**src/rtl/imem_pkg.sv**
```systemverilog
// Shared types for the instruction-memory responder: fill word, FSM states, response record.
package imem_pkg;

    localparam logic [31:0] NOP_INSN = 32'h00000013;

    typedef enum logic [1:0] {
        LOAD  = 2'd0,
        SERVE = 2'd1,
        DRAIN = 2'd2
    } imem_state_e;

    typedef struct packed {
        logic        valid;
        logic [31:0] data;
    } imem_resp_t;

endpackage

```
**src/rtl/imem_resp_pipe.sv**
```systemverilog
// LATENCY-deep response shift register; each stage keeps its last valid data so the
// output word holds steady between responses.
module imem_resp_pipe
    import imem_pkg::*;
#(
    parameter int unsigned LATENCY = 1,
    parameter logic [31:0] FILL    = NOP_INSN
) (
    input  logic       clock,
    input  logic       reset,
    input  imem_resp_t i_resp,
    output imem_resp_t o_resp,
    output logic       o_empty
);

    imem_resp_t r_stage [LATENCY];

    always_ff @(posedge clock) begin
        if (!reset) begin
            for (int i = 0; i < LATENCY; i++) begin
                r_stage[i] <= '{valid: 1'b0, data: FILL};
            end
        end else begin
            r_stage[0].valid <= i_resp.valid;
            if (i_resp.valid) r_stage[0].data <= i_resp.data;
            for (int i = 1; i < LATENCY; i++) begin
                r_stage[i].valid <= r_stage[i-1].valid;
                if (r_stage[i-1].valid) r_stage[i].data <= r_stage[i-1].data;
            end
        end
    end

    assign o_resp = r_stage[LATENCY-1];

    // Empty means nothing remains behind the word currently presented at the output,
    // so DRAIN can leave on the same edge that retires the final response.
    always_comb begin
        o_empty = 1'b1;
        for (int i = 0; i < LATENCY - 1; i++) begin
            if (r_stage[i].valid) o_empty = 1'b0;
        end
    end

endmodule

```
**src/rtl/imem_responder.sv**
```systemverilog
// Instruction-memory responder: program store loaded in LOAD, fetches served in SERVE.
// Define IMEM_RESP_WRAP_EN to wrap addresses modulo DEPTH instead of flagging them.
module imem_responder #(
    parameter int unsigned DEPTH    = 16,
    parameter int unsigned LATENCY  = 1,
    parameter logic [31:0] NOP_INSN = imem_pkg::NOP_INSN
) (
    input  logic                     clock,
    input  logic                     reset,
    input  logic                     load_valid,
    output logic                     load_ready,
    input  logic [$clog2(DEPTH)-1:0] load_addr,
    input  logic [31:0]              load_data,
    input  logic                     run,
    input  logic                     io_imem_req_valid,
    input  logic [31:0]              io_imem_req_bits_addr,
    output logic                     io_imem_req_ready,
    output logic                     io_imem_resp_valid,
    output logic [31:0]              io_imem_resp_bits_data,
    output logic [15:0]              fetch_count,
    output logic                     oob
);
    import imem_pkg::*;

    localparam int unsigned AW = $clog2(DEPTH);

    imem_state_e      r_state, w_next;
    logic [31:0]      r_store [DEPTH];
    logic [15:0]      r_count;
    logic             r_oob;
    logic             w_accept, w_bad, w_empty;
    logic [AW-1:0]    w_idx;
    imem_resp_t       w_pipe_in, w_pipe_out;

    assign load_ready        = (r_state == LOAD)  && reset;
    assign io_imem_req_ready = (r_state == SERVE) && reset;
    assign w_accept          = io_imem_req_valid && io_imem_req_ready;
    assign w_idx             = io_imem_req_bits_addr[AW+1:2];

`ifdef IMEM_RESP_WRAP_EN
    logic w_unused_addr;
    assign w_unused_addr = ^{io_imem_req_bits_addr[31:AW+2], io_imem_req_bits_addr[1:0]};
    assign w_bad         = 1'b0;
`else
    assign w_bad = (io_imem_req_bits_addr[31:AW+2] != '0) || (io_imem_req_bits_addr[1:0] != 2'b00);
`endif

    assign w_pipe_in.valid = w_accept;
    assign w_pipe_in.data  = w_bad ? NOP_INSN : r_store[w_idx];

    imem_resp_pipe #(
        .LATENCY (LATENCY),
        .FILL    (NOP_INSN)
    ) u_pipe (
        .clock   (clock),
        .reset   (reset),
        .i_resp  (w_pipe_in),
        .o_resp  (w_pipe_out),
        .o_empty (w_empty)
    );

    always_comb begin
        w_next = r_state;
        unique case (r_state)
            LOAD:    if (run)     w_next = SERVE;
            SERVE:   if (!run)    w_next = DRAIN;
            DRAIN:   if (w_empty) w_next = LOAD;
            default:              w_next = LOAD;
        endcase
    end

    always_ff @(posedge clock) begin
        if (!reset) r_state <= LOAD;
        else        r_state <= w_next;
    end

    always_ff @(posedge clock) begin
        if (!reset) begin
            for (int i = 0; i < DEPTH; i++) r_store[i] <= NOP_INSN;
        end else if (load_ready && load_valid) begin
            r_store[load_addr] <= load_data;
        end
    end

    always_ff @(posedge clock) begin
        if (!reset) begin
            r_count <= '0;
            r_oob   <= 1'b0;
        end else begin
            if (w_pipe_out.valid && (r_count != 16'hFFFF)) r_count <= r_count + 16'd1;
            if (w_accept && w_bad) r_oob <= 1'b1;
        end
    end

    assign io_imem_resp_valid     = w_pipe_out.valid;
    assign io_imem_resp_bits_data = w_pipe_out.data;
    assign fetch_count            = r_count;
    assign oob                    = r_oob;

endmodule
```
**config.mk**
```make
export PLATFORM = asap7
export DESIGN_NAME = imem_responder
export DESIGN_NICKNAME = d
export VERILOG_FILES = /design/src/rtl/imem_pkg.sv /design/src/rtl/imem_resp_pipe.sv /design/src/rtl/imem_responder.sv
export SDC_FILE = /design/constraint.sdc
export NUM_CORES = 1
export LEC_CHECK = 0
export ABC_AREA = 1
export BUFFER_PORTS_ARGS = -buffer_cell BUFx2_ASAP7_75t_R
export CORE_MARGIN = 2
export CORE_UTILIZATION = 56
export CORNER = WC
export DETAILED_ROUTE_END_ITERATION = 10
export PLACE_DENSITY = 0.86
export SYNTH_ARGS = -nofsm -noshare
export SYNTH_HDL_FRONTEND = slang
export SYNTH_HIERARCHICAL = 1
export SYNTH_MINIMUM_KEEP_SIZE = 0
export SYNTH_SLANG_ARGS = --single-unit
```
**constraint.sdc**
```tcl
# times in ps, capacitances in fF
create_clock -name clock -period 445 [get_ports clock]
set_clock_uncertainty 10 [all_clocks]
set_input_delay 89 -clock clock [delete_from_list [all_inputs] [get_ports clock]]
set_output_delay 89 -clock clock [all_outputs]
set_load 1 [all_outputs]
```
**asap7_excerpts/config.mk**
```make
# Excerpt of asap7/config.mk
# A value set with ?= is a default, which the design's own settings replace.
export DONT_USE_CELLS          = *x1p*_ASAP7* *xp*_ASAP7*
export DONT_USE_CELLS          += SDF* ICG*
export IO_PLACER_H             ?= M4
export IO_PLACER_V             ?= M5
export PLACE_DENSITY ?= 0.60
export MIN_ROUTING_LAYER       ?= M2
export MIN_CLK_ROUTING_LAYER   ?= M4
export MAX_ROUTING_LAYER       ?= M7
```
**asap7_excerpts/tech.lef**
```lef
# Excerpt of asap7/lef/asap7_tech_1x_201209.lef
LAYER M1
  TYPE ROUTING ;
  DIRECTION VERTICAL ;
  PITCH 0.036 ;
  WIDTH 0.018 ;
END M1
LAYER M2
  TYPE ROUTING ;
  DIRECTION HORIZONTAL ;
  WIDTH 0.018 ;
  PITCH 0.045 0.036 ;
END M2
LAYER M3
  TYPE ROUTING ;
  DIRECTION VERTICAL ;
  PITCH 0.036 ;
  WIDTH 0.018 ;
END M3
LAYER M4
  TYPE ROUTING ;
  DIRECTION HORIZONTAL ;
  PITCH 0.048 ;
  WIDTH 0.024 ;
END M4
LAYER M5
  TYPE ROUTING ;
  DIRECTION VERTICAL ;
  PITCH 0.048 ;
  WIDTH 0.024 ;
END M5
LAYER M6
  TYPE ROUTING ;
  DIRECTION HORIZONTAL ;
  PITCH 0.064 ;
  WIDTH 0.032 ;
END M6
LAYER M7
  TYPE ROUTING ;
  DIRECTION VERTICAL ;
  PITCH 0.064 ;
  WIDTH 0.032 ;
  TYPE ROUTING ;
  DIRECTION VERTICAL ;
END M7
# Excerpt of asap7/lef/asap7sc7p5t_28_R_1x_220121a.lef
SITE asap7sc7p5t
  CLASS CORE ;
  SIZE 0.054 BY 0.270 ;
END asap7sc7p5t
```
**asap7_excerpts/setRC.tcl**
```tcl
# Excerpt of asap7/setRC.tcl
# Resistance in kohm and capacitance in fF, per um of wire. Final timing uses extracted values instead.
set_layer_rc -layer M2 -resistance 4.62311E-02 -capacitance 1.84542E-01
set_layer_rc -layer M3 -resistance 3.63251E-02 -capacitance 1.53955E-01
set_layer_rc -layer M4 -resistance 2.03083E-02 -capacitance 1.89434E-01
set_layer_rc -layer M5 -resistance 1.93005E-02 -capacitance 1.71593E-01
set_layer_rc -layer M6 -resistance 1.18619E-02 -capacitance 1.76146E-01
set_layer_rc -layer M7 -resistance 1.25311E-02 -capacitance 1.47030E-01
set_wire_rc -signal -resistance 3.23151E-02 -capacitance 1.73323E-01
set_wire_rc -clock -resistance 5.13971E-02 -capacitance 1.44549E-01
```
**asap7_excerpts/cells.lib**
```liberty
/* Excerpt of the cell library that the flow read, with its values unchanged. It holds, for a
   selection of cell families, the type with the most total area after synthesis (run 1). Some cells
   of the worst setup path after layout (run 1) are included. Delay tables are given for some arcs
   of that path. Further tables are examples, with their first few index points only. All files have
   the units and conditions of the first. Everything else is left out. */
/* asap7/lib/NLDM/asap7sc7p5t_AO_RVT_SS_nldm_211120.lib.gz */
library (asap7sc7p5t_AO_RVT_SS_nldm_211120) {
  delay_model : table_lookup;
  capacitive_load_unit (1,ff);
  leakage_power_unit : "1pW";
  time_unit : "1ps";
  voltage_unit : "1V";
  nom_temperature : 100;
  nom_voltage : 0.63;
  operating_conditions (PVT_0P63V_100C) {
    process : 1;
    temperature : 100;
    voltage : 0.63;
  }
  cell (AO21x1_ASAP7_75t_R) {
    area : 0.08748;
    leakage_power () {
      value : 1595.57;
    }
    pin (Y) {
      direction : output;
      function : "(A1 * A2) + (B)";
    }
    pin (A1) {
      direction : input;
      capacitance : 0.514506;
    }
    pin (A2) {
      direction : input;
      capacitance : 0.528252;
    }
    pin (B) {
      direction : input;
      capacitance : 0.529141;
    }
  }
}
/* asap7/lib/NLDM/asap7sc7p5t_INVBUF_RVT_SS_nldm_220122.lib.gz */
library (asap7sc7p5t_INVBUF_RVT_SS_nldm_211120) {
  lu_table_template (delay_template_7x7_x1) {
    variable_1 : input_net_transition;
    variable_2 : total_output_net_capacitance;
  }
  cell (BUFx2_ASAP7_75t_R) {
    area : 0.0729;
    pin (Y) {
      direction : output;
      function : "A";
      timing () {
        related_pin : "A";
        timing_sense : positive_unate;
        timing_type : combinational;
        cell_rise (delay_template_7x7_x1) {
          index_1 ("5, 10, 20, 40, 80, 160, 320");
          index_2 ("1.44, 2.88, 5.76, 11.52, 23.04, 46.08, 92.16");
          values ( \
            "24.4071, 29.7048, 39.3654, 58.0474, 95.0163, 168.819, 316.285", \
            "26.3042, 31.6256, 41.1868, 59.9505, 96.839, 170.67, 318.201", \
            "29.897, 35.1704, 44.8399, 63.53, 100.531, 174.337, 321.807", \
            "36.702, 41.9959, 51.6744, 70.2806, 107.291, 181.112, 328.579", \
            "46.8935, 52.3365, 62.1418, 80.8792, 117.768, 191.583, 339.081", \
            "60.9308, 66.7068, 76.5867, 95.437, 132.318, 205.994, 353.48", \
            "79.8397, 86.3696, 96.8407, 115.442, 152.355, 226.391, 373.977" \
          );
        }
      }
    }
    pin (A) {
      direction : input;
      capacitance : 0.5065;
    }
  }
}
/* asap7/lib/NLDM/asap7sc7p5t_OA_RVT_SS_nldm_211120.lib.gz */
library (asap7sc7p5t_OA_RVT_SS_nldm_211120) {
  power_lut_template (power_template_7x7_x1) {
    variable_1 : input_transition_time;
    variable_2 : total_output_net_capacitance;
  }
  cell (OAI22x1_ASAP7_75t_R) {
    area : 0.1458;
    leakage_power () {
      value : 2409.13;
    }
    pin (Y) {
      direction : output;
      function : "(!A1 * !A2) + (!B1 * !B2)";
      internal_power () {
        related_pin : "B2";
        when : "(!A1 * A2 * !B1)";
        rise_power (power_template_7x7_x1) {
          index_1 ("5, 10, 20");
          index_2 ("0.72, 1.44, 2.88");
          values ( \
            "0.296394, 0.297333, 0.29817", \
            "0.29278, 0.29326, 0.295297", \
            "0.289758, 0.288734, 0.292128" \
          );
        }
      }
    }
    pin (A1) {
      direction : input;
      capacitance : 0.986373;
    }
    pin (A2) {
      direction : input;
      capacitance : 1.12479;
    }
    pin (B1) {
      direction : input;
      capacitance : 0.900174;
    }
    pin (B2) {
      direction : input;
      capacitance : 1.03847;
    }
  }
}
/* asap7/lib/NLDM/asap7sc7p5t_SEQ_RVT_SS_nldm_220123.lib */
library (asap7sc7p5t_SEQ_RVT_SS_nldm_220123) {
  power_lut_template (passive_power_template_7x1) {
    variable_1 : input_transition_time;
  }
  cell (DFFHQNx1_ASAP7_75t_R) {
    area : 0.2916;
    leakage_power () {
      value : 3148.24;
    }
    pin (QN) {
      direction : output;
      function : "IQN";
    }
    pin (CLK) {
      direction : input;
      capacitance : 0.446638;
      internal_power () {
        when : "(!D * !QN)";
        fall_power (passive_power_template_7x1) {
          index_1 ("5, 10, 20");
          values ( \
            "0.451302, 0.449199, 0.445102" \
          );
        }
      }
    }
    pin (D) {
      direction : input;
      capacitance : 0.524726;
    }
    ff (IQN,IQNN) {
      clocked_on : "CLK";
      next_state : "!D";
    }
  }
}
/* asap7/lib/NLDM/asap7sc7p5t_SIMPLE_RVT_SS_nldm_211120.lib.gz */
library (asap7sc7p5t_SIMPLE_RVT_SS_nldm_211120) {
  lu_table_template (delay_template_7x7_x1) {
    variable_1 : input_net_transition;
    variable_2 : total_output_net_capacitance;
  }
  cell (NAND2x2_ASAP7_75t_R) {
    area : 0.1458;
    pin (Y) {
      direction : output;
      function : "(!A) + (!B)";
      timing () {
        related_pin : "B";
        timing_sense : negative_unate;
        timing_type : combinational;
        cell_rise (delay_template_7x7_x1) {
          index_1 ("5, 10, 20, 40, 80, 160, 320");
          index_2 ("1.44, 2.88, 5.76, 11.52, 23.04, 46.08, 92.16");
          values ( \
            "12.5531, 17.464, 26.9056, 45.491, 82.4488, 156.264, 303.832", \
            "14.2328, 19.1879, 28.5666, 47.2106, 84.1938, 158.037, 305.62", \
            "17.7064, 22.496, 32.0957, 50.7864, 87.796, 161.614, 309.143", \
            "23.2688, 29.5775, 39.4848, 58.0699, 95.0399, 168.9, 316.62", \
            "31.0298, 39.5017, 52.8463, 73.075, 109.878, 183.916, 331.318", \
            "41.5587, 53.3511, 71.7059, 99.4374, 140.659, 214.052, 361.348", \
            "56.8336, 72.1431, 97.1598, 135.037, 192.07, 276.073, 422.826" \
          );
        }
      }
    }
    pin (A) {
      direction : input;
      capacitance : 1.79122;
    }
    pin (B) {
      direction : input;
      capacitance : 1.91095;
    }
  }
}
```
# == The excerpt's cells in the synthesized netlist (run 1) ==
# synth_cells_by_type
cell_type,count,area_um2
DFFHQNx1,564,164.462
OAI22x1,464,67.651
AO21x1,448,39.191
BUFx2,142,10.352
NAND2x2,34,4.957
types not in the excerpt (27),915,90.790
all cells,2567,377.403

# == Cell delays on the worst setup path of the routed design (run 1) ==
# Loads are pin plus wire capacitance. Wire resistance can move a delay away from a plain table lookup.
# layout_launch
kind,register -> register
launch_clock_arrival_ps,149.3
# layout_arcs
cell_type,pins,edge_in_out,wire_delay_in_ps,input_transition_ps,load_fF,arc_delay_ps,out_arrival_ps
DFFHQNx1,CLK -> QN,rise -> rise,0.0,25.5,1.45,83.9,233.2
BUFx2,A -> Y,rise -> rise,0.1,38.8,0.72,33.6,267.0
AND4x2,B -> Y,rise -> rise,0.1,12.4,6.04,71.1,338.2
AND3x4,C -> Y,rise -> rise,2.8,61.3,8.38,63.4,404.4
NAND2x2,B -> Y,rise -> fall,0.8,43.2,6.03,31.8,437.0
NAND2x2,B -> Y,fall -> rise,0.8,51.4,4.28,37.5,475.3
BUFx6f,A -> Y,rise -> rise,0.4,71.3,18.98,54.8,530.4
OAI22x1,B1 -> Y,rise -> fall,9.6,63.8,0.93,26.8,566.8
# layout_capture
arrival_time_ps,566.9
t_required_ps,561.6
slack_ps,-5.3

==> results.tsv, run 1 <==
stage	metric	value	unit
synthesis	Gate Count Post-Synth	2567	
setup_path	most used cell, CP	NAND2x2	
cts	CTS Root Cell	BUFx8	
cells_and_area	ant diodes	0	
power_and_ir_drop	Worst IR Drop VDD	3.77	mV
floorplan	I/O pins	125	
setup_path	reg2reg setup slack	-5	ps
setup_path	largest fanout on the critical path	13	
synthesis	largest cells by area after synthesis	DFFHQNx1, OAI22x1, AO21x1, OAI21x1, BUFx2	
setup_path	CP endpoint	r_store[8][13]	
cells_and_area	share of post-route cells with drive strength above 1	0.243	
synthesis	Avg Inst Size Synth	0.147	µm²
setup_path	Worst R2R Path Depth	7	
synthesis	cell taking the most area after synthesis	DFFHQNx1	
setup_path	Worst path depth	7	
job	Max Cap Violations	0	
place	placed inst area	392	µm²
setup_path	Crit. End Element	flip-flop	
synthesis	Synth cell types	32	
timing	Max Freq	2220	MHz
hold_path	hold crit path type	input pin to flip-flop	
cts	clk buf depth	3	
setup_path	Crit Reg-Reg Endpoint	r_store[8][13]	
global_routing	grt total ovfl	0	
floorplan	Site Rows	95	
synthesis	Post-Syn Area	377	µm²
synthesis	Synthesized Nets	2640	
synthesis	Syn. warnings	33	
place	Placed Instances	2891	
global_routing	vias in the first global route	23656	
cells_and_area	Multi-input gate area	179	µm²
floorplan	Core Area	663	µm²
global_routing	GRT Util Overall	0.117	
synthesis	register area share after synthesis	0.436	
detailed_routing	routed wire length	9.09	mm
synthesis	synthesis-stage register bit count	564	
cells_and_area	Nets	2771	
setup_path	Critical Path, Cell by Cell	BUFx2 -> AND4x2 -> AND3x4 -> NAND2x2 -> NAND2x2 -> BUFx6f -> OAI22x1	
cells_and_area	Synth-to-Final Area Change	8.71	%
timing	pins over their slew limit	0	
timing	min cycle time layout	450	ps
global_routing	first-pass GRT wire length	13.7	mm
setup_path	max incr delay on CP	84	ps
timing	Worst Setup Slack, final	-5.34	ps
cells_and_area	Filler cells	2929	
setup_path	CP max-delay cell	DFFHQNx1	
cells_and_area	register area	164	µm²
setup_path	CP Class	flip-flop to flip-flop	
timing	Final setup viols	18	
cts	CTS tree	done	
detailed_routing	Residual DRC	0	
cells_and_area	most common cell after layout, fill and taps aside	DFFHQNx1	
cts	Clock Pin Slew Worst Setup and Hold Paths	26	ps
floorplan	die width	30.0	µm
place	GP Congestion	0.590	
detailed_routing	wire length per cell	3.07	µm
setup_path	crit path launch type	flip-flop	
cts	# clock sinks	564	
cts	Skew-Pair Late Insertion Delay	150	ps
cells_and_area	non-filler instance count after layout	2959	
cells_and_area	Design Area, Final	410	µm²
setup_path	Critical path buffers and inverters	2	
setup_path	CP arrival	567	ps
place	Post-DP HPWL	6.14	mm
detailed_routing	DR iter-0 viols	658	
floorplan	Die Area	898	µm²
place	Port-buffer cells	124	
outcome	outcome	finished, violations left	
detailed_routing	Vias	26056	
floorplan	starting density of the core	0.569	
timing	Rel. slew slack	0.357	
timing	worst-margin pin slew	206	ps
outcome	failing checks	negative setup slack	
power_and_ir_drop	PD cells	5880	mW/mm²
detailed_routing	Final ANT Viol Nets	0	
cts	H-tree depth	1	
timing	unrepaired setup endpoints after global routing	yes	
power_and_ir_drop	Lkg Pwr	5230	nW
cells_and_area	most frequent cells in the layout	DFFHQNx1, OAI22x1, AO21x1	
synthesis	area fraction of the dominant cell type after synthesis	0.436	
setup_path	CP top delay family	simple AND/OR/NAND/NOR gates	
timing	fin crit share	1.01	
timing	final hold viol count	0	
setup_path	CP startpoint	r_state[1]	
global_routing	pin count of the biggest net entering global routing	37	
detailed_routing	drt first pass iters	4	
setup_path	Crit path required time	562	ps
setup_path	Worst R2R Start	r_state[1]	
floorplan	DIE HEIGHT	30.0	µm
detailed_routing	drt via density	8.81	
cts	clock buffer count from CTS	30	
[power by group]
part	switching, mW	leakage (nW)	internal [mW]
clock network	0.408	304	0.519
registers	0.00866	1460	1.20
logic	0.165	3460	0.105
total	0.581	5230	1.82
[metal layers]
| layer | vias up | global-route usage | wire length, µm |
|---|---|---|---|
| M6 | 0 | 0 | 0 |
| M1 | 9331 | - | - |
| M7 | - | 0 | 0 |
| M5 | 0 | 0.0223 | 258 |
| M4 | 227 | 0.0308 | 1400 |
| M2 | 14220 | 0.267 | 2900 |
| M3 | 2278 | 0.248 | 4530 |
[synthesized netlist by cell type]
master,n
NOR2x2,2
AOI211x1,29
OAI21x1,122
NOR2x1,83
AND3x1,7
INVx5,1
BUFx3,37
NOR3x1,1
XOR2x2,7
AND3x4,4
BUFx4,1
TIEHIx1,1
OR2x2,77
NAND3x1,37
BUFx6f,42
AND2x2,6
NAND3x2,1
OA21x2,95
DFFHQNx1,564
INVx1,179
INVx2,17
AO21x1,448
AO32x1,1
OR4x1,7
AOI21x1,84
NAND2x1,38
AND4x2,1
BUFx12f,10
OAI22x1,464
NAND2x2,34
BUFx4f,25
BUFx2,142
[cell type report]
| cell class | instances | area share |
|---|---|---|
| clock inverter | 7 | 0.00131 |
| tie | 1 | 0.000107 |
| sequential | 564 | 0.401 |
| multi-input combinational | 1548 | 0.436 |
| inverter | 197 | 0.0221 |
| tap | 238 | 0.0169 |
| timing repair buffer | 356 | 0.0898 |
| clock buffer | 48 | 0.0333 |
[kinds of logic after synthesis]
family,Yosys count,share of synthesized area
buf+inv,454,0.0908
flops,564,0.436
xor+xnor,7,0.00297
simple gates,298,0.0841
compound gates,1243,0.386
other cells,1,0.000116
[per-stage QoR]
stage	total power, mW	hold WS (ps)	utilization	setup WS [ps]	TNS, ps
2_1_floorplan	1.46	63.5	-	1.51	0
3_3_place_gp	1.51	65.2	0.591	-12.4	-177
3_5_place_dp	1.51	65.7	0.591	-14.9	-214
4_1_cts	2.40	2.50	0.613	-11.1	-171
5_1_grt	2.45	0.0211	0.618	-10.7	-232
6_report	2.41	6.23	0.618	-5.34	-47.8
[what timing repair did]
item	in CTS	in global routing
setup endpoints to repair	3	223
pin swaps	0	19
gates cloned	0	2
resized for setup	21	60
setup buffers	3	7
hold buffers	2	0
endpoints found under the hold margin	2	0
[worst min path at each step]
| stage | start | end | cells after the start |
|---|---|---|---|
| floorplan | r_store[0][21] | r_store[0][21] | 1 |
| global placement | r_store[0][13] | r_store[0][13] | 1 |
| detailed placement | r_store[0][12] | r_store[0][12] | 1 |
| CTS | load_data[15] | r_store[10][15] | 3 |
| global route | load_data[15] | r_store[8][15] | 3 |
| finish | load_data[8] | r_store[1][8] | 3 |
[flip-flops by register name (all words and copies together) (netlist names)]
| name | flops |
|---|---|
| u_pipe/r_stage | 33 |
| fetch_count | 16 |
| r_state | 2 |
| r_store | 512 |
| oob | 1 |
[worst reg2reg max path, stage by stage (launching register included)]
cell and delay, ps:
DFFHQNx1 84, BUFx2 34, AND4x2 71, AND3x4 66
NAND2x2 33, NAND2x2 38, BUFx6f 55, OAI22x1 36
Note: power is estimated with default switching activity, not from simulation.
==> run 2: changes to the inputs <==
--- a/constraint.sdc
+++ b/constraint.sdc
@@ -5,2 +5,2 @@
 set_output_delay 89 -clock clock [all_outputs]
-set_load 1 [all_outputs]
+set_load 2 [all_outputs]
==> results.tsv, run 2 (synthesis results as in run 1) <==
stage	metric	value	unit	change
global_routing	first-pass GRT wire length	13.7	mm	unchanged
detailed_routing	M2 WL	2.92	mm	+0.45%
outcome	failing checks	negative setup slack		
cells_and_area	most common cell after layout, fill and taps aside	DFFHQNx1		
detailed_routing	routed wire length	9.15	mm	+0.68%
timing	Rel. slew slack	0.370		+0.0135
floorplan	Die Area	898	µm²	unchanged
cts	# clock sinks	564		unchanged
detailed_routing	Final ANT Viol Nets	0		unchanged
setup_path	crit path launch type	flip-flop		
detailed_routing	Residual DRC	0		unchanged
floorplan	die width	30.0	µm	unchanged
power_and_ir_drop	Lkg Pwr	5240	nW	+0.24%
timing	Max Freq	2210	MHz	-0.55%
timing	worst-margin pin slew	202	ps	-4.32 ps
timing	fin crit share	1.02		+0.00564
timing	unrepaired setup endpoints after global routing	yes		
timing	final hold slack	4.91	ps	-1.31 ps
setup_path	CP arrival	565	ps	-2 ps
floorplan	DIE HEIGHT	30.0	µm	unchanged
floorplan	Site Rows	95		unchanged
cells_and_area	Nets	2774		+0.11%
global_routing	GRT Util Overall	0.117		unchanged
detailed_routing	Vias	26176		+0.46%
place	GP Congestion	0.590		unchanged
cells_and_area	Synth-to-Final Area Change	8.84	%	
setup_path	Crit. End Element	flip-flop		
job	Max Cap Violations	0		unchanged
timing	Final setup viols	40		+22
setup_path	Crit path required time	557	ps	-4 ps
timing	min cycle time layout	453	ps	+2.51 ps
detailed_routing	drt first pass iters	4		unchanged
outcome	outcome	finished, violations left		
global_routing	grt total ovfl	0		unchanged
detailed_routing	drt via density	8.84		+0.36%
detailed_routing	DR iter-0 viols	596		-9.4%
cells_and_area	Multi-input gate area	179	µm²	unchanged
timing	final hold viol count	0		unchanged
place	Port-buffer cells	124		unchanged
cells_and_area	Filler cells	2927		-0.068%
place	Placed Instances	2891		unchanged
detailed_routing	WL M3	4.57	mm	+0.79%
cells_and_area	non-filler instance count after layout	2962		+0.10%
power_and_ir_drop	PD cells	5870	mW/mm²	about the same
global_routing	pin count of the biggest net entering global routing	37		unchanged
timing	pins over their slew limit	0		unchanged
cells_and_area	register area	164	µm²	unchanged
detailed_routing	M4 Wirelength	1.39	mm	-0.57%
place	Post-DP HPWL	6.14	mm	unchanged
detailed_routing	wire length per cell	3.09	µm	+0.58%
setup_path	CP Class	flip-flop to flip-flop		
floorplan	Core Area	663	µm²	unchanged
cells_and_area	ant diodes	0		unchanged
cts	clock buffer count from CTS	30		unchanged
global_routing	vias in the first global route	23656		unchanged
cells_and_area	max reg flops	512		unchanged
cts	Skew-Pair Late Insertion Delay	151	ps	about the same
cells_and_area	most frequent cells in the layout	DFFHQNx1, OAI22x1, AO21x1		
floorplan	starting density of the core	0.569		unchanged
cts	H-tree depth	1		unchanged
floorplan	I/O pins	125		unchanged
cts	clk buf depth	3		unchanged
hold_path	hold crit path type	input pin to flip-flop		
cells_and_area	share of post-route cells with drive strength above 1	0.244		+0.00120
cells_and_area	Reg with most FFs	r_store		
cts	CTS tree	done		
timing	Worst Setup Slack, final	-7.85	ps	-2.51 ps
cells_and_area	final core occ	0.619		+0.000725
cts	CTS Root Cell	BUFx8		
power_and_ir_drop	Worst IR Drop VDD	3.84	mV	+2.0%
setup_path	largest fanout on the critical path	5		-8
cts	Clock Pin Slew Worst Setup and Hold Paths	26	ps	about the same
==> run 2: final cells by class <==
type,instances,share of cell area
Timing Repair Buffer,359,0.0908
Multi-Input combinational cell,1548,0.435
Sequential cell,564,0.400
Inverter,197,0.0221
Tie cell,1,0.000106
Clock inverter,7,0.00131
Tap cell,238,0.0169
Clock buffer,48,0.0333
==> run 2: layer usage <==
metal	global-route usage	vias up	part of all wire
M5	0.0223	2	0.030
M2	0.267	14353	0.32
M7	0	-	0
M4	0.0308	238	0.15
M6	0	0	0.00033
M1	-	9337	-
M3	0.248	2246	0.50
==> run 2: critical path, cell delays in order (launching register included) <==
cell and delay, ps:
DFFHQNx1 84, BUFx2 34, AND4x2 71, AND3x4 64, NAND2x2 35, BUFx4 66, BUFx2 37, OAI22x1 18
==> run 2: final timing paths <==
check | start | endpoint | slack (ps) | depth (start not counted)
setup reg to reg | r_state[1] | r_store[0][2] | -8 | 7
hold reg to reg | r_store[0][12] | r_store[0][12] | 66 | 1
setup / recovery | r_state[1] | r_store[0][2] | -8 | 7
hold / removal | load_data[15] | r_store[10][15] | 5 | 3
==> run 2: timing repair <==
item                                    CTS  global route
setup buffers                             3             8
cloned                                    0             4
hold buffers                              2             0
hold endpoints to repair                  2             0
pin swaps                                 0            21
endpoints found under the setup margin    3           226
gates resized for setup                  21            65
==> run 2: power breakdown <==
group	internal [mW]	switching, mW
Clock	0.519	0.407
Combinational	0.106	0.166
Sequential	1.20	0.00865
==> run 2: through the flow <==
stage          setup TNS, ps  total power [mW]  area [µm²]  setup slack (ps)
2_1_floorplan              0              1.46         377              1.51
3_3_place_gp            -177              1.51         392             -12.4
3_5_place_dp            -214              1.52         392             -14.9
4_1_cts                 -177              2.40         407             -11.1
5_1_grt                 -396              2.45         411             -13.5
6_report                -130              2.41         411             -7.85
==> run 3: changes to the inputs <==
CORE_ASPECT_RATIO = 1.2   (was unset)
==> results.tsv, run 3 (synthesis results as in run 1) <==
stage	metric	value	unit	change
timing	Final setup viols	113		+180%
setup_path	Crit Reg-Reg Endpoint	r_store[10][24]		
job	Max Cap Violations	0		unchanged
detailed_routing	routed wire length	9.41	mm	+2.9%
cells_and_area	Reg with most FFs	r_store		
detailed_routing	Final ANT Viol Nets	0		unchanged
setup_path	CP Class	flip-flop to flip-flop		
detailed_routing	drt via density	8.92		+0.97%
place	Post-DP HPWL	6.31	mm	+2.7%
place	GP Congestion	0.615		+4.1%
outcome	failing checks	negative setup slack		
power_and_ir_drop	Worst IR Drop VDD	3.20	mV	-17%
hold_path	Hold Crit Start	run		
timing	Worst Setup Slack, final	-11.9	ps	-4.08 ps
floorplan	starting density of the core	0.570		+0.000713
setup_path	Worst R2R Start	r_state[0]		
floorplan	DIE HEIGHT	32.4	µm	+8.3%
power_and_ir_drop	PD cells	5610	mW/mm²	-4.4%
cells_and_area	most common cell after layout, fill and taps aside	DFFHQNx1		
setup_path	crit path launch type	flip-flop		
floorplan	Die Area	898	µm²	about the same
timing	unrepaired setup endpoints after global routing	yes		
cts	Clock Pin Slew Worst Setup and Hold Paths	26	ps	about the same
place	placed inst area	393	µm²	+0.23%
cts	# clock sinks	564		unchanged
hold_path	hold crit path type	input pin to flip-flop		
power_and_ir_drop	Lkg Pwr	5230	nW	-0.24%
cells_and_area	max reg flops	512		unchanged
cts	CTS Root Cell	BUFx8		
cells_and_area	ant diodes	0		unchanged
cells_and_area	share of post-route cells with drive strength above 1	0.252		+0.00732
detailed_routing	drt first pass iters	5		+1
place	Port-buffer cells	124		unchanged
cts	clk buf depth	3		unchanged
hold_path	Hold Path End	r_state[0]		
cells_and_area	Nets	2805		+1.1%
global_routing	first-pass GRT wire length	14.0	mm	+2.4%
hold_path	worst hold path stage count	4		+1
cts	clock buffer count from CTS	29		-3.3%
setup_path	Crit. End Element	flip-flop		
cells_and_area	Synth-to-Final Area Change	8.77	%	about the same
timing	fin crit share	1.03		+0.00917
cells_and_area	Design Area, Final	411	µm²	about the same
cts	H-tree depth	1		unchanged
global_routing	GRT Util Overall	0.122		+0.00478
cells_and_area	most frequent cells in the layout	DFFHQNx1, OAI22x1, AO21x1		
timing	pins over their slew limit	0		unchanged
setup_path	reg2reg setup slack	-12	ps	-4 ps
cts	CTS tree	done		
detailed_routing	DR iter-0 viols	663		+11%
floorplan	I/O pins	125		unchanged
setup_path	largest fanout on the critical path	10		+5
detailed_routing	wire length per cell	3.18	µm	+2.9%
detailed_routing	Vias	26411		+0.90%
detailed_routing	Residual DRC	0		unchanged
place	Post-Place Setup Slack	-19.4	ps	-4.45 ps
setup_path	CP startpoint	r_state[0]		
timing	Rel. slew slack	0.423		+0.0526
setup_path	CP arrival	569	ps	+4 ps
timing	min cycle time layout	457	ps	+4.08 ps
timing	worst-margin pin slew	185	ps	-16.8 ps
floorplan	Site Rows	104		+9.5%
timing	final hold viol count	0		unchanged
global_routing	vias in the first global route	23966		+1.3%
outcome	outcome	finished, violations left		
floorplan	Core Area	663	µm²	-0.13%
setup_path	Worst R2R Path Depth	7		unchanged
cts	Skew-Pair Late Insertion Delay	147	ps	-4 ps
global_routing	pin count of the biggest net entering global routing	51		+38%
timing	final hold slack	13.5	ps	+8.56 ps
global_routing	grt total ovfl	0		unchanged
setup_path	Crit path required time	557	ps	about the same
timing	Max Freq	2190	MHz	-0.89%
floorplan	die width	27.7	µm	-7.6%
[run 3: cell types whose count changed in the layout (fill, tap and decap cells not counted), moves of 3 or more]
cell	previous run	this run
INVx3	7	10
BUFx2	189	221
BUFx24	6	2
BUFx5	3	6
BUFx6f	90	95
BUFx3	48	40
[run 3: stage by stage]
step                total power, mW  utilization  setup TNS [ps]  instances
finish                         2.30        0.619            -407       2960
global route                   2.34        0.619            -477       2960
CTS                            2.29        0.613           -52.6       2937
detailed placement             1.52        0.593            -282       2881
global placement               1.52        0.593            -207       2881
floorplan                      1.46            -               0       2567
[run 3: worst max path at each step]
| stage | to | slack (ps) |
|---|---|---|
| global route | r_store[8][0] | -13 |
| floorplan | u_pipe/r_stage[0][0] | 2 |
| finish | r_store[10][24] | -12 |
| global placement | u_pipe/r_stage[0][14] | -17 |
| detailed placement | u_pipe/r_stage[0][29] | -19 |
| CTS | r_store[3][0] | -7 |
[run 3: area by class of cell]
type	count	area, µm²
fill	2796	252
inverter	197	9.08
tap	208	6.07
clock inverter	13	1.28
tie	1	0.0437
sequential	564	164
timing repair buffer	391	40.1
clock buffer	38	10.7
multi-input combinational	1548	179
[run 3: per-layer routing]
metal  up-vias  global-route usage  part of all wire  wire, µm
M3        2378               0.266              0.51      4810
M4         245              0.0278              0.15      1390
M5           6              0.0254             0.032       304
M7           -            0.000560           0.00042         4
M1        9396                   -                 -         -
M2       14384               0.269              0.31      2900
M6           2                   0           0.00032         3
[run 3: worst max-delay path: stages, from the launching register on]
cell	delay, ps
DFFHQNx1	84
BUFx3	35
AND4x2	71
AND3x4	64
NAND2x2	30
NAND2x2	35
BUFx3	63
OAI22x1	28
[run 3: power by group]
part | switching (mW) | internal [mW]
Sequential | 0.00876 | 1.20
Combinational | 0.168 | 0.109
Clock | 0.403 | 0.409
[run 3: repair_timing]
item / CTS / global route
endpoints found under the hold margin: 2 / 0
endpoints found under the setup margin: 3 / 236
resized for setup: 20 / 66
setup buffers: 3 / 23
hold buffers: 2 / 0
pin swaps: 0 / 15
